==> src/rtl/shift_pkg.sv <==
// Shared constants for the arithmetic shifter and its inverse (shift_restorer):
// direction encoding, field positions inside the 4-bit B control word, FSM states.
package shift_pkg;

    localparam int DEF_SHW = 2;

    localparam logic DIR_LEFT  = 1'b0;
    localparam logic DIR_RIGHT = 1'b1;

    // B = {fill, amount[DEF_SHW-1:0], direction}
    localparam int B_DIR    = 0;
    localparam int B_AMT_LO = 1;
    localparam int B_AMT_HI = DEF_SHW;
    localparam int B_FILL   = DEF_SHW + 1;

    typedef enum logic [1:0] {
        IDLE  = 2'd0,
        SHIFT = 2'd1,
        DONE  = 2'd2
    } state_t;

endpackage

==> src/rtl/shift_restorer_step.sv <==
// One-position undo of a shift on the double-width working register, plus the bit
// that falls out (which must equal the fill bit for a consistent input).
module shift_restorer_step
    import shift_pkg::*;
#(
    parameter int W2 = 8
) (
    input  logic [W2-1:0] w,
    input  logic          dir,
    output logic [W2-1:0] w_next,
    output logic          bit_out
);

    always_comb begin
        w_next  = w;
        bit_out = 1'b0;
        if (dir == DIR_LEFT) begin
            w_next  = {1'b0, w[W2-1:1]};
            bit_out = w[0];
        end else begin
            w_next  = {w[W2-2:0], 1'b0};
            bit_out = w[W2-1];
        end
    end

endmodule

==> src/rtl/shift_restorer.sv <==
// Reconstructs the pre-shift operand A from shifted result X, spill word Y and control B,
// one bit position per clock, flagging fill bits or residue that disagree with B.
module shift_restorer
    import shift_pkg::*;
#(
    parameter int WIDTH = 4,
    parameter int SHW   = DEF_SHW
) (
    input  logic               clk,
    input  logic               rst,
    input  logic               in_valid,
    output logic               in_ready,
    input  logic [WIDTH-1:0]   X,
    input  logic [WIDTH-1:0]   Y,
    input  logic [SHW+1:0]     B,
    output logic               out_valid,
    input  logic               out_ready,
    output logic [WIDTH-1:0]   A,
    output logic               err
);

    localparam int W2 = 2 * WIDTH;

    state_t             state_reg;
    logic [W2-1:0]      w_reg;
    logic [SHW-1:0]     cnt_reg;
    logic               fill_reg;
    logic               dir_reg;
    logic               sticky_reg;
    logic [WIDTH-1:0]   a_reg;
    logic               err_reg;
    logic               out_valid_reg;
    logic               in_ready_reg;

    logic [W2-1:0]      w_next;
    logic               bit_out;
    logic [SHW-1:0]     b_amt;
    logic [WIDTH-1:0]   a_sel;
    logic [WIDTH-1:0]   residue;

    assign b_amt = B[B_AMT_HI:B_AMT_LO];

    shift_restorer_step #(
        .W2 (W2)
    ) u_step (
        .w       (w_reg),
        .dir     (dir_reg),
        .w_next  (w_next),
        .bit_out (bit_out)
    );

    // Once all positions are undone, one half holds A and the other must be empty.
    always_comb begin
        if (dir_reg == DIR_RIGHT) begin
            a_sel   = w_reg[W2-1:WIDTH];
            residue = w_reg[WIDTH-1:0];
        end else begin
            a_sel   = w_reg[WIDTH-1:0];
            residue = w_reg[W2-1:WIDTH];
        end
    end

    always_ff @(posedge clk or posedge rst) begin
        if (rst) begin
            state_reg     <= IDLE;
            w_reg         <= '0;
            cnt_reg       <= '0;
            fill_reg      <= 1'b0;
            dir_reg       <= DIR_LEFT;
            sticky_reg    <= 1'b0;
            a_reg         <= '0;
            err_reg       <= 1'b0;
            out_valid_reg <= 1'b0;
            in_ready_reg  <= 1'b1;
        end else begin
            case (state_reg)
                IDLE: begin
                    if (in_valid) begin
                        dir_reg      <= B[B_DIR];
                        fill_reg     <= B[B_FILL];
                        cnt_reg      <= b_amt;
                        sticky_reg   <= 1'b0;
                        w_reg        <= (B[B_DIR] == DIR_LEFT) ? {Y, X} : {X, Y};
                        in_ready_reg <= 1'b0;
                        state_reg    <= (b_amt == '0) ? DONE : SHIFT;
                    end
                end
                SHIFT: begin
                    w_reg   <= w_next;
                    cnt_reg <= cnt_reg - SHW'(1);
                    if (bit_out != fill_reg) begin
                        sticky_reg <= 1'b1;
                    end
                    if (cnt_reg == SHW'(1)) begin
                        state_reg <= DONE;
                    end
                end
                DONE: begin
                    // First DONE cycle registers the result; afterwards wait for the consumer.
                    if (!out_valid_reg) begin
                        a_reg         <= a_sel;
                        err_reg       <= sticky_reg | (|residue);
                        out_valid_reg <= 1'b1;
                    end else if (out_ready) begin
                        out_valid_reg <= 1'b0;
                        in_ready_reg  <= 1'b1;
                        state_reg     <= IDLE;
                    end
                end
                default: begin
                    state_reg     <= IDLE;
                    out_valid_reg <= 1'b0;
                    in_ready_reg  <= 1'b1;
                end
            endcase
        end
    end

    assign in_ready  = in_ready_reg;
    assign out_valid = out_valid_reg;
    assign A         = a_reg;
    assign err       = err_reg;

endmodule

==> config.mk <==
export PLATFORM = ihp-sg13g2
export DESIGN_NAME = shift_restorer
export DESIGN_NICKNAME = d
export VERILOG_FILES = /design/src/rtl/shift_pkg.sv /design/src/rtl/shift_restorer_step.sv /design/src/rtl/shift_restorer.sv
export SDC_FILE = /design/constraint.sdc
export NUM_CORES = 1
export LEC_CHECK = 0
export BUFFER_PORTS_ARGS = -buffer_cell sg13g2_buf_2
export CAP_MARGIN = 10
export CORE_MARGIN = 24
export CORE_UTILIZATION = 35
export DETAILED_ROUTE_END_ITERATION = 12
export SYNTH_ARGS = -nofsm -noshare
export SYNTH_HDL_FRONTEND = slang
export SYNTH_HIERARCHICAL = 1
export SYNTH_SLANG_ARGS = --single-unit
export TNS_END_PERCENT = 10
==> constraint.sdc <==
create_clock -name clk -period 1.3 [get_ports clk]
set_clock_uncertainty 0.1 [all_clocks]
set_input_delay 0.195 -clock clk [delete_from_list [all_inputs] [get_ports clk]]
set_output_delay 0.195 -clock clk [all_outputs]
set_load 0.05 [all_outputs]
### After elaboration in Yosys (flattened, before gate mapping)

Index checks and enable logic that the tools add are counted.

* add/subtract/negate cells: 1
* mux-type cells: 24
* reductions and logical operators: 11
* bitwise operators: 3
* eq/ne operators: 9

Operators with widths (count)
* 8-bit two-way mux: 3
* 8-bit one-hot mux with 2 select lines: 1
* 2-bit two-way mux: 6
* 2-bit inequality test, second input constant: 5
* 4-bit two-way mux: 2
* 4-bit AND reduction: 2
* 1-bit two-way mux: 7
* 2-bit one-hot mux with 3 select lines: 1
* 2-bit AND reduction: 3
* 2-bit by 1-bit == test with 1-bit output, second input constant: 2
* 2-bit zero test: 2
* 1-bit one-hot mux with 2 select lines: 2
* 2-bit one-hot mux with 2 select lines: 1
* 4-bit OR reduction: 1
* 1-bit one-hot mux with 3 select lines: 1
* 3-bit AND reduction: 1
* 2-bit == test, second input constant: 1
* 1-bit inverter: 2
* 2-bit nonzero test: 1
* 2-bit OR reduction: 1
* 2-bit by 1-bit subtractor with 2-bit output, second input constant: 1
* 1-bit inequality test: 1
* 1-bit bitwise OR: 1

* register bits: 22
* word-level logic and storage cells: 58
* output and inout bits: 7
* input port bits: 16

### Depth between registers and ports, before layout

Gate-level depths: netlist of the first run.

* depth after elaboration: 4
* gate-level depth with buffers: 6
* gate-level depth less buffers: 4

### Modules after synthesis

Netlist of the first run, hierarchy kept.

Modules (own cells, without submodules)
* shift_restorer: seq. area each 1077.8 µm², times used 1, cells an instance 121, area each 2113.4 µm²
* shift_restorer_step: seq. area each 0.0 µm², times used 1, cells an instance 10, area each 190.5 µm²

### Worst setup path before layout of the first run

OpenSTA, ideal clock, no wires.

* path kind: register to register
* start point: register dir_reg
* end point: register sticky_reg
* cell stages (with the launch flop): 6
* period minus slack after synthesis: 0.904 ns
* setup slack: 0.396 ns
* arrival: 0.681 ns
* buffers on the path: 1
* path through: dfrbpq_1 buf_16 mux2_1 xor2_1 a21oi_1 a21oi_1

* longest elaborated chain between the ends: 4

RTL lines
* start, declared: line shift_restorer.sv:28 `logic dir_reg;`
* start signal, assigned: line shift_restorer.sv:79 `dir_reg <= B[B_DIR];`
* 1-bit two-way mux: line shift_restorer_step.sv:17 `if (dir == DIR_LEFT) begin`
* net bit_out: line shift_restorer.sv:36 `logic bit_out;`
* 1-bit inequality test: line shift_restorer.sv:91 `if (bit_out != fill_reg) begin`
* 2-bit inequality test (no line)
* 3-bit AND reduction (no line)
* end signal, assigned: line shift_restorer.sv:70 `sticky_reg <= 1'b0;`
* end signal, assigned: line shift_restorer.sv:82 `sticky_reg <= 1'b0;`
* end signal, assigned: line shift_restorer.sv:92 `sticky_reg <= 1'b1;`
* end, declared: line shift_restorer.sv:29 `logic sticky_reg;`

The timed path passes the listed nets, and every way through them passes these cells.
A chain may end at the register's enable or synchronous reset.

### Final worst setup path of the first run

* start point: register dir_reg
* end point: register w_reg[2]

* longest elaborated chain between the ends: 2

RTL lines
* 8-bit two-way mux: line shift_restorer_step.sv:17
* net w_next[2]: line shift_restorer.sv:35 `logic [W2-1:0] w_next;`
* 8-bit one-hot mux with 2 select lines: line shift_restorer.sv:76 `case (state_reg)`
* end signal, assigned: line shift_restorer.sv:83 `w_reg <= (B[B_DIR] == DIR_LEFT) ? {Y, X} : {X, Y};`
* end signal, assigned: line shift_restorer.sv:89 `w_reg <= w_next;`
* end, declared: line shift_restorer.sv:25 `logic [W2-1:0] w_reg;`

The timed path passes the listed nets, and every way through them passes these cells.

==> results of run 1 <==
[logic make-up after synthesis]
| kind of cell | after synthesis | synth area share |
|---|---|---|
| compound gates | 40 | 0.168 |
| xor+xnor | 1 | 0.00630 |
| buf+inv | 16 | 0.0906 |
| flops | 22 | 0.468 |
| mux | 18 | 0.142 |
| simple gates | 34 | 0.126 |
[metal layers]
layer / vias to the layer above / wire length (um) / GRT usage
Metal5: - / 0 / 0
Metal4: 0 / 30 / 0
Metal3: 11 / 1790 / 0.0573
Metal2: 437 / 2250 / 0.0921
Metal1: 553 / - / -
[cell type report]
type	count	share of cell area
Inverter	8	0.0243
Clock buffer	5	0.0286
Sequential cell	22	0.424
Multi-Input combinational cell	93	0.400
Timing Repair Buffer	36	0.118
Clock inverter	2	0.00428
[critical path: stages (launching register included)]
cell	delay [ns]
sg13g2_dfrbpq_1	0.23
sg13g2_buf_1	0.21
sg13g2_mux2_1	0.20
sg13g2_a22oi_1	0.10
sg13g2_o21ai_1	0.08
[power groups by stage]
stage	Combinational, W	Clock, W	Sequential (W)
floorplan	0.000882	0	0.00166
CTS	0.00112	0.000302	0.00159
detailed placement	0.00111	0	0.00160
global route	0.00124	0.000324	0.00163
finish	0.00112	0.000296	0.00158
global placement	0.00110	0	0.00159
[cell usage in the layout, fill, tap and decap left out, drive strengths merged, types with 6 or more instances in the layout]
cell / instances
a21oi: 14
nand2: 10
nor2: 10
nor2b: 6
dfrbpq: 22
inv: 10
mux2: 18
a22oi: 10
buf: 41
o21ai: 15
[through the flow]
step,worst slack (ns),utilization,total power [W]
2_1_floorplan,0.396,-,0.00254
3_3_place_gp,0.285,0.401,0.00269
3_5_place_dp,0.251,0.401,0.00272
4_1_cts,0.255,0.414,0.00302
5_1_grt,0.185,0.414,0.00319
6_report,0.255,0.414,0.00300
[final timing paths]
| check | start | end | slack (ns) | cells after the start |
|---|---|---|---|---|
| max in group asynchronous | rst | w_reg[1]$_DFFE_PP0P_ | 0.66 | 3 |
| hold / removal | B[3] | fill_reg$_DFFE_PP0P_ | 0.10 | 2 |
| min in group asynchronous | rst | sticky_reg$_DFFE_PP0P_ | 0.15 | 2 |
| setup reg to reg | dir_reg$_DFFE_PP0P_ | w_reg[2]$_DFFE_PP0P_ | 0.25 | 4 |
| setup / recovery | dir_reg$_DFFE_PP0P_ | w_reg[2]$_DFFE_PP0P_ | 0.25 | 4 |
| hold reg to reg | sticky_reg$_DFFE_PP0P_ | sticky_reg$_DFFE_PP0P_ | 0.20 | 2 |
==> metrics.md, run 1 <==
| Metric | Value |
|---|---|
| Crit Path Class | flip-flop to flip-flop |
| Number of well taps | 0 |
| FP Rows | 20 |
| Post-synth net total | 147 |
| Root Driver | sg13g2_buf_4 |
| Cell type contributing the most total cell area after synthesis | sg13g2_dfrbpq_1 |
| # resized after CTS | 0 |
| Clock tree from TritonCTS | done |
| Final wirelength | 4070 um |
| Final worst path period need | roughly 1.0 ns |
| Register bit count reported by yosys | 22 |
| Worst slack on hold paths | a little over 0.1 ns |
| H-tree Lvls | 2 |
| Top-Level Pins | 23 |
| Multi-input gate area | roughly 1000 um2 |
| Largest fanout on the critical path | 8 |
| First-iteration detailed-routing DRC count | between 40 and 50 |
| Fraction of post-synthesis cell area in the top cell type by area | 0.468 |
| Top post-synthesis cells by area | sg13g2_dfrbpq_1 47%, sg13g2_mux2_1 14%, sg13g2_o21ai_1 5.9%, sg13g2_a21oi_1 5.5%, sg13g2_a22oi_1 4.7% |
| Share of post-route cells with drive strength above 1 | 0.193 |
| Overall die width | 129 um |
| Routed vias | ~1000 |
| Switching power as a share of total power | 0.335 |
| Number of antenna violations at the first check in global routing | 0 |
| Setup_tns | 0 ns |
| Number of warnings printed during yosys synthesis | 4 |
| Maximum number of pins on one net before global-route repair | 9 |
| Post-route insts no fill | 166 |
| Maximum buffer depth of the clock tree | 2 |
| Reg power frac | 0.528 |
| Post-CTS Hold Buffers | 0 |
| Number of max-fanout violations in the final report | 0 |
| Top-count cell post-synth | sg13g2_dfrbpq_1 |
| Total count of max-transition violations in the final report | 0 |
| Number of distinct standard cells referenced by the synthesized netlist | 24 |
| Clock network fraction of design power | 0.099 |
| Worst VDD drop | 3.88 mV |
| Port Buffers | 22 |
| Per-instance average area after synthesis | 17.6 um2 |
| Final hold viol count | 0 |
| Flip-flop count of the largest register after layout | 8 |
| Die outline height | about 130 um |
| Power Density | 1180 nW/um2 |
| Die Outline Area | ~17000 um2 |
| Antenna viol nets, final | 0 |
| Detailed placement HPWL | between 3000 and 4000 um |
| Number of cells in the design after placement | between 150 and 200 |
| Number of CTS-inserted buffers | 5 |
| Switch Pwr | between 0.001 and 0.0015 W |
| Number of instances in the synthesized netlist | about 130 |
| Core region area | roughly 6100 um2 |
| Share of power burned in combinational logic | 0.373 |
| Leakage power total | 235 nW |
| Summed area of non-filler cells in the final layout | between 2000 and 3000 um2 |
| Cell area after synthesis | 2300 um2 |
| Clock transition at the register clock pins on the worst setup and hold paths after CTS | around 0.040 ns |
| Number of max-cap violations | 0 |
| Nature of the critical path endpoint | flip-flop |
| Final layout net count | approximately 180 |
| Unrepaired setup endpoints after global routing | no |
| HP Class | input port to flip-flop |
| Cell area after placement | around 2500 um2 |
| Count of TritonRoute iterations in the first routing pass | 4 |
| Weighted congestion reported at the end of routability-driven placement | 0.502 |
| Vias in the first global route | between 1000 and 1500 |
| Initial cell density of the core | 0.376 |
| Post-CTS Setup Bufs | 0 |
| Post-detailed-route wirelength per cell | between 20 and 25 um |
| Clock sink count | 22 |
| Final setup violation count | 0 |
| Wire length of the first global-routing pass | ~6600 um |
| Final Cycle Share | 0.804 |
| Maximum achievable frequency | around 0.96 GHz |
| Global route overflow | 0 |
| Pint | about 0.002 W |
| Fillcell total | 391 |
| Number of remaining DRC errors | 0 |
| Worst-Margin Slew | 0.231 ns |
| Ranking of synthesized cells by instance count | 22 x sg13g2_dfrbpq_1, 18 x sg13g2_mux2_1, 15 x sg13g2_o21ai_1 |
| Area growth, synth to finish | 10.3% |
| Result of the run | completed |
| Required time at the worst-slack endpoint | ~1.3 ns |
| Total routing resource utilization after global routing | 0.0363 |
| Antenna cells | 0 |
| Storage cell area | about 1100 um2 |
| Clock network latency to the later pin of the worst-skew pair | roughly 0.19 ns |
| Via-to-Cell Ratio | a little over 6 |
| Top flip-flop cell by instance count after synthesis | sg13g2_dfrbpq_1 |
| Endpoint arrival time on the critical path | about 1.0 ns |
| Slew HR | 0.908 |
| Type of element launching the critical path | flip-flop |
| Fraction of the yosys area taken by sequential cells | 0.468 |
(Power assumes the default switching activity.)
==> inputs of run 2 (changes only) <==
==> constraint.sdc (replaced) <==
create_clock -name clk -period 1 [get_ports clk]
set_clock_uncertainty 0.1 [all_clocks]
set_input_delay 0.15 -clock clk [delete_from_list [all_inputs] [get_ports clk]]
set_output_delay 0.15 -clock clk [all_outputs]
set_load 0.05 [all_outputs]
==> metrics.md, run 2 (synthesized netlist as in run 1, its figures left out) <==
| Metric | Value |
|---|---|
| Maximum buffer depth of the clock tree | 2 (unchanged) |
| Clock sink count | 22 (unchanged) |
| Number of well taps | 0 (unchanged) |
| Final worst path period need | 0.916 ns (-0.129 ns) |
| H-tree Lvls | 2 (unchanged) |
| Via-to-Cell Ratio | 6.35 (+5.4%) |
| Die Outline Area | 16700 um2 (unchanged) |
| Clock transition at the register clock pins on the worst setup and hold paths after CTS | 0.04 ns (about the same) |
| Die outline height | 129 um (unchanged) |
| Worst VDD drop | 5.97 mV (+54%) |
| Post-layout worst setup margin | 0.0840 ns (-0.171 ns) |
| Vias in the first global route | 1104 (+0.55%) |
| Routed vias | 1061 (+6.0%) |
| Largest fanout on the critical path | 7 (-1) |
| Weighted congestion reported at the end of routability-driven placement | 0.511 (+1.8%) |
| Final hold viol count | 0 (unchanged) |
| Endpoint, Worst Hold | fill_reg$_DFFE_PP0P_ |
| Most frequent cells in the layout | 27 x sg13g2_buf_2, 19 x sg13g2_dfrbpq_1, 18 x sg13g2_mux2_1, 15 x sg13g2_o21ai_1, 14 x sg13g2_a21oi_1 |
| Clock network fraction of design power | 0.095 (-0.004) |
| Crit-path slowest cell | sg13g2_dfrbpq_2 |
| Crit Path Class | flip-flop to flip-flop |
| Maximum number of pins on one net before global-route repair | 9 (unchanged) |
| Reg power frac | 0.520 (-0.008) |
| Number of CTS-inserted buffers | 5 (unchanged) |
| Overall die width | 129 um (unchanged) |
| Most frequent standard cell in the layout excluding fill and tap cells | sg13g2_buf_2 |
| Final wirelength | 4210 um (+3.5%) |
| Flip-flop count of the largest register after layout | 8 (unchanged) |
| Total count of max-transition violations in the final report | 0 (unchanged) |
| Core region area | 6130 um2 (unchanged) |
| Global route overflow | 0 (unchanged) |
| Worst hold path depth | 2 (unchanged) |
| Crit Reg-Reg Startpoint | state_reg[0]$_DFFE_PP0P_ |
| Critical path's largest stage delay | 0.22 ns (about the same) |
| Power Density | 1550 nW/um2 (+31%) |
| Clock tree from TritonCTS | done |
| Setup_tns | 0 ns (unchanged) |
| Unrepaired setup endpoints after global routing | no |
| Clock network latency to the later pin of the worst-skew pair | 0.19 ns (about the same) |
| Total routing resource utilization after global routing | 0.0379 (+0.00155) |
| Cell family with the largest share of critical-path delay | buffers and inverters |
| Area growth, synth to finish | 12.0% |
| Slew HR | 0.907 (about the same) |
| Port Buffers | 22 (unchanged) |
| End of the worst register-to-register path | A[1]$_DFFE_PP0P_ |
| Final layout net count | 183 (+0.55%) |
| Final setup violation count | 0 (unchanged) |
| Count of TritonRoute iterations in the first routing pass | 4 (unchanged) |
| Switching power as a share of total power | 0.336 (+0.000780) |
| Pint | 0.00265 W (+33%) |
| Maximum achievable frequency | 1.09 GHz (+14%) |
| Hold Startpoint | B[3] |
| Post-detailed-route wirelength per cell | 25.2 um (+2.9%) |
| HP Class | input port to flip-flop |
| Setup slack at placement | 0.0228 ns (-0.229 ns) |
| List of cells traversed by the critical path | buf_2, nor3_2, buf_1, nor2_1, a21oi_1 |
| Type of element launching the critical path | flip-flop |
| Path depth of the worst reg2reg path | 5 (+1) |
| Top-Level Pins | 23 (unchanged) |
| Endpoint arrival time on the critical path | 0.88 ns (-0.13 ns) |
| Required time at the worst-slack endpoint | 0.97 ns (-0.30 ns) |
| Initial cell density of the core | 0.376 (unchanged) |
| Detailed placement HPWL | 3350 um (+2.9%) |
| Number of max-cap violations | 0 (unchanged) |
| Share of post-route cells with drive strength above 1 | 0.246 (+0.0527) |
| FP Rows | 20 (unchanged) |
| CP Buf/Inv Count | 2 (+1) |
| Share of power burned in combinational logic | 0.385 (+0.012) |
| Result of the run | completed |
| FF-to-FF setup slack | 0.08 ns (-0.17 ns) |
| Number of antenna violations at the first check in global routing | 0 (unchanged) |
| Antenna cells | 0 (unchanged) |
| Number of remaining DRC errors | 0 (unchanged) |
| Leakage power total | 236 nW (+0.37%) |
| Wire length of the first global-routing pass | 6780 um (+2.3%) |
| Final core utilization | 0.421 (+0.00621) |
| Antenna viol nets, final | 0 (unchanged) |
| Root Driver | sg13g2_buf_4 |
| Final Cycle Share | 0.916 (+0.112) |
| Switch Pwr | 0.00134 W (+33%) |
| Worst-Margin Slew | 0.233 ns (+0.00124 ns) |
| Number of max-fanout violations in the final report | 0 (unchanged) |
| Nature of the critical path endpoint | flip-flop |
| First-iteration detailed-routing DRC count | 48 (+4.3%) |
| Post-CTS Setup Bufs | 0 (unchanged) |
==> run 2: power groups by stage <==
stage	Sequential (W)	Combinational (W)	Clock [W]
after detailed placement	0.00208	0.00151	0
after global routing	0.00212	0.00168	0.000432
final	0.00208	0.00154	0.000379
after floorplan	0.00216	0.00115	0
after global placement	0.00206	0.00148	0
after CTS	0.00207	0.00153	0.000392
==> run 2: through the flow <==
stage / total power [W] / cell area [um2] / hold slack [ns] / cells
2_1_floorplan: 0.00331 / 2300 / 0.165 / 131
3_3_place_gp: 0.00354 / 2490 / 0.182 / 160
3_5_place_dp: 0.00359 / 2490 / 0.188 / 160
4_1_cts: 0.00399 / 2570 / 0.0468 / 167
5_1_grt: 0.00424 / 2580 / 0.0361 / 167
6_report: 0.00399 / 2580 / 0.0534 / 167
==> run 2: final cells by class <==
cell class                      count  area, um2
Multi-Input combinational cell     93       1020
Fill cell                         376       3550
Sequential cell                    22       1080
Clock inverter                      2       10.9
Clock buffer                        5       72.6
Inverter                            8       61.7
Timing Repair Buffer               37        334
==> run 2: repair_timing <==
item                                    4_1_cts  5_1_grt
gates resized for setup                       0        5
endpoints found under the setup margin        0       12
hold buffers                                  0        0
==> run 2: how the worst max path moves through the flow <==
stage / from / to / slack, ns / cells after the start
2_1_floorplan: dir_reg$_DFFE_PP0P_ / sticky_reg$_DFFE_PP0P_ / 0.1 / 5
3_3_place_gp: state_reg[1]$_DFFE_PP0P_ / w_reg[5]$_DFFE_PP0P_ / 0.04 / 3
3_5_place_dp: state_reg[0]$_DFFE_PP0P_ / state_reg[1]$_DFFE_PP0P_ / 0.02 / 5
4_1_cts: state_reg[1]$_DFFE_PP0P_ / w_reg[7]$_DFFE_PP0P_ / 0.01 / 3
5_1_grt: state_reg[0]$_DFFE_PP0P_ / A[1]$_DFFE_PP0P_ / 0.02 / 5
6_report: state_reg[0]$_DFFE_PP0P_ / A[1]$_DFFE_PP0P_ / 0.08 / 5
==> run 2: metal layers <==
metal / vias up / wire (um) / global-route usage
Metal1: 552 / - / -
Metal2: 493 / 2260 / 0.0938
Metal3: 16 / 1900 / 0.0615
Metal4: 0 / 46 / 0
Metal5: - / 0 / 0
==> inputs of run 3 (changes only) <==
--- a/config.mk
+++ b/config.mk
@@ -10,6 +10,7 @@
 export CORE_MARGIN = 24
 export CORE_UTILIZATION = 35
 export DETAILED_ROUTE_END_ITERATION = 12
+export PLACE_DENSITY = 0.61
 export SYNTH_ARGS = -nofsm -noshare
 export SYNTH_HDL_FRONTEND = slang
 export SYNTH_HIERARCHICAL = 1
==> metrics.md, run 3 (synthesized netlist as in run 1, its figures left out) <==
| Metric | Value |
|---|---|
| Switch Pwr | 0.00135 W (+0.90%) |
| Root Driver | sg13g2_buf_4 |
| Global route overflow | 0 (unchanged) |
| Final setup violation count | 0 (unchanged) |
| Number of remaining DRC errors | 0 (unchanged) |
| Final Cycle Share | 0.937 (+0.0210) |
| Setup_tns | 0 ns (unchanged) |
| Switching power as a share of total power | 0.335 (-0.000472) |
| Clock tree from TritonCTS | done |
| FP Rows | 20 (unchanged) |
| Detailed placement HPWL | 3410 um (+1.7%) |
| Worst-Margin Slew | 0.212 ns (-0.0204 ns) |
| Pint | 0.00268 W (+1.1%) |
| Total routing resource utilization after global routing | 0.0388 (+0.000870) |
| Post-layout worst setup margin | 0.0631 ns (-0.0210 ns) |
| Clock sink count | 22 (unchanged) |
| Flip-flop count of the largest register after layout | 8 (unchanged) |
| Top-Level Pins | 23 (unchanged) |
| Worst hold path depth | 2 (unchanged) |
| Crit Path Class | flip-flop to flip-flop |
| HP Class | input port to flip-flop |
| Clock network latency to the later pin of the worst-skew pair | 0.19 ns (about the same) |
| Die outline height | 129 um (unchanged) |
| Share of power burned in combinational logic | 0.393 (+0.008) |
| Number of well taps | 0 (unchanged) |
| Reg power frac | 0.512 (-0.008) |
| Nature of the critical path endpoint | flip-flop |
| Post-CTS Hold Buffers | 0 (unchanged) |
| Endpoint arrival time on the critical path | 0.91 ns (+0.03 ns) |
| Slew HR | 0.915 (+0.00814) |
| Leakage power total | 232 nW (-1.7%) |
| Port Buffers | 22 (unchanged) |
| Power Density | 1550 nW/um2 (-0.15%) |
| Via-to-Cell Ratio | 6.43 (+1.2%) |
| Final worst path period need | 0.937 ns (+0.0210 ns) |
| FF-to-FF setup slack | 0.06 ns (-0.02 ns) |
| Cell family with the largest share of critical-path delay | buffers and inverters |
| Unrepaired setup endpoints after global routing | no |
| First-iteration detailed-routing DRC count | 57 (+19%) |
| Result of the run | completed |
| End of the worst register-to-register path | w_reg[5]$_DFFE_PP0P_ |
| Antenna viol nets, final | 0 (unchanged) |
| Largest fanout on the critical path | 8 (+1) |
| Clock transition at the register clock pins on the worst setup and hold paths after CTS | 0.04 ns (about the same) |
| CP Buf/Inv Count | 2 (unchanged) |
| Type of element launching the critical path | flip-flop |
| Crit Reg-Reg Startpoint | state_reg[1]$_DFFE_PP0P_ |
| Count of TritonRoute iterations in the first routing pass | 4 (unchanged) |
| Required time at the worst-slack endpoint | 0.97 ns (about the same) |
| Maximum buffer depth of the clock tree | 2 (unchanged) |
| Number of CTS-inserted buffers | 5 (unchanged) |
| Number of max-cap violations | 0 (unchanged) |
| Weighted congestion reported at the end of routability-driven placement | 0.513 (+0.41%) |
| Hold Startpoint | B[3] |
| Share of post-route cells with drive strength above 1 | 0.249 (+0.00301) |
| List of cells traversed by the critical path | buf_1, buf_2, o21ai_1 |
| Number of max-fanout violations in the final report | 0 (unchanged) |
| Core region area | 6130 um2 (unchanged) |
| H-tree Lvls | 2 (unchanged) |
| Path depth of the worst reg2reg path | 3 (-2) |
| Antenna cells | 0 (unchanged) |
| Worst slack on hold paths | 0.0610 ns (+0.00761 ns) |
| Wire length of the first global-routing pass | 7120 um (+5.1%) |
| Most frequent cells in the layout | 28 x sg13g2_buf_2, 20 x sg13g2_dfrbpq_1, 18 x sg13g2_mux2_1, 15 x sg13g2_o21ai_1, 14 x sg13g2_a21oi_1 |
| Number of antenna violations at the first check in global routing | 0 (unchanged) |
| Initial cell density of the core | 0.376 (unchanged) |
| Endpoint, Worst Hold | fill_reg$_DFFE_PP0P_ |
| Final wirelength | 4370 um (+3.8%) |
| Final hold viol count | 0 (unchanged) |
| Overall die width | 129 um (unchanged) |
| Crit-path slowest cell | sg13g2_dfrbpq_1 |
| Vias in the first global route | 1185 (+7.3%) |
| Total count of max-transition violations in the final report | 0 (unchanged) |
| Final core utilization | 0.426 (+0.00503) |
| Cell area after placement | 2500 um2 (+0.66%) |
| Post-detailed-route wirelength per cell | 25.9 um (+2.5%) |
| Most frequent standard cell in the layout excluding fill and tap cells | sg13g2_buf_2 |
| Maximum number of pins on one net before global-route repair | 9 (unchanged) |
| Routed vias | 1087 (+2.5%) |
| Summed area of non-filler cells in the final layout | 2610 um2 (+1.2%) |
| Worst VDD drop | 7.43 mV (+24%) |
| Maximum achievable frequency | 1.07 GHz (-2.2%) |
| Area growth, synth to finish | 13.3% |
| Setup slack at placement | -0.00453 ns (-0.0273 ns) |
| Final layout net count | 185 (+1.1%) |
| Die Outline Area | 16700 um2 (unchanged) |
| Clock network fraction of design power | 0.094 (about the same) |
| Critical path's largest stage delay | 0.25 ns (+0.03 ns) |
[run 3: cell count changes in the layout (fill, tap and decap cells not counted), sizes merged]
cell  delta
buf      +2
[run 3: area by class of cell]
cell class,count,area (um2)
fill,387,3520
sequential,22,1080
multi-input combinational,93,1020
timing repair buffer,39,367
clock buffer,5,72.6
inverter,8,61.7
clock inverter,2,10.9
[run 3: layer usage]
layer	wire (um)	track usage	vias to the layer above
Metal1	-	-	558
Metal4	144	0	0
Metal2	2190	0.0953	490
Metal5	0	0	-
Metal3	2030	0.0634	39
[run 3: worst max path at each step]
stage / from / end / cells past startpoint
floorplan: dir_reg$_DFFE_PP0P_ / sticky_reg$_DFFE_PP0P_ / 5
global placement: state_reg[0]$_DFFE_PP0P_ / w_reg[0]$_DFFE_PP0P_ / 4
detailed placement: state_reg[0]$_DFFE_PP0P_ / w_reg[1]$_DFFE_PP0P_ / 4
CTS: state_reg[1]$_DFFE_PP0P_ / w_reg[5]$_DFFE_PP0P_ / 3
global route: state_reg[1]$_DFFE_PP0P_ / w_reg[7]$_DFFE_PP0P_ / 3
finish: state_reg[1]$_DFFE_PP0P_ / w_reg[5]$_DFFE_PP0P_ / 3
[run 3: power by group through the flow]
stage                     registers, W  clock network (W)  logic, W
after global placement         0.00207                  0   0.00152
after CTS                      0.00207           0.000389   0.00156
after floorplan                0.00216                  0   0.00115
final                          0.00207           0.000381   0.00159
after global routing           0.00212           0.000431   0.00174
after detailed placement       0.00208                  0   0.00154
[run 3: timing repair]
action                     CTS  global route
pin swaps                    0             1
setup endpoints to repair    8            17
resized for setup            1             4
setup buffers                0             2
[run 3: stage by stage]
| step | total power, W | cells |
|---|---|---|
| 2_1_floorplan | 0.00331 | 131 |
| 3_3_place_gp | 0.00358 | 160 |
| 3_5_place_dp | 0.00362 | 160 |
| 4_1_cts | 0.00401 | 167 |
| 5_1_grt | 0.00430 | 169 |
| 6_report | 0.00403 | 169 |
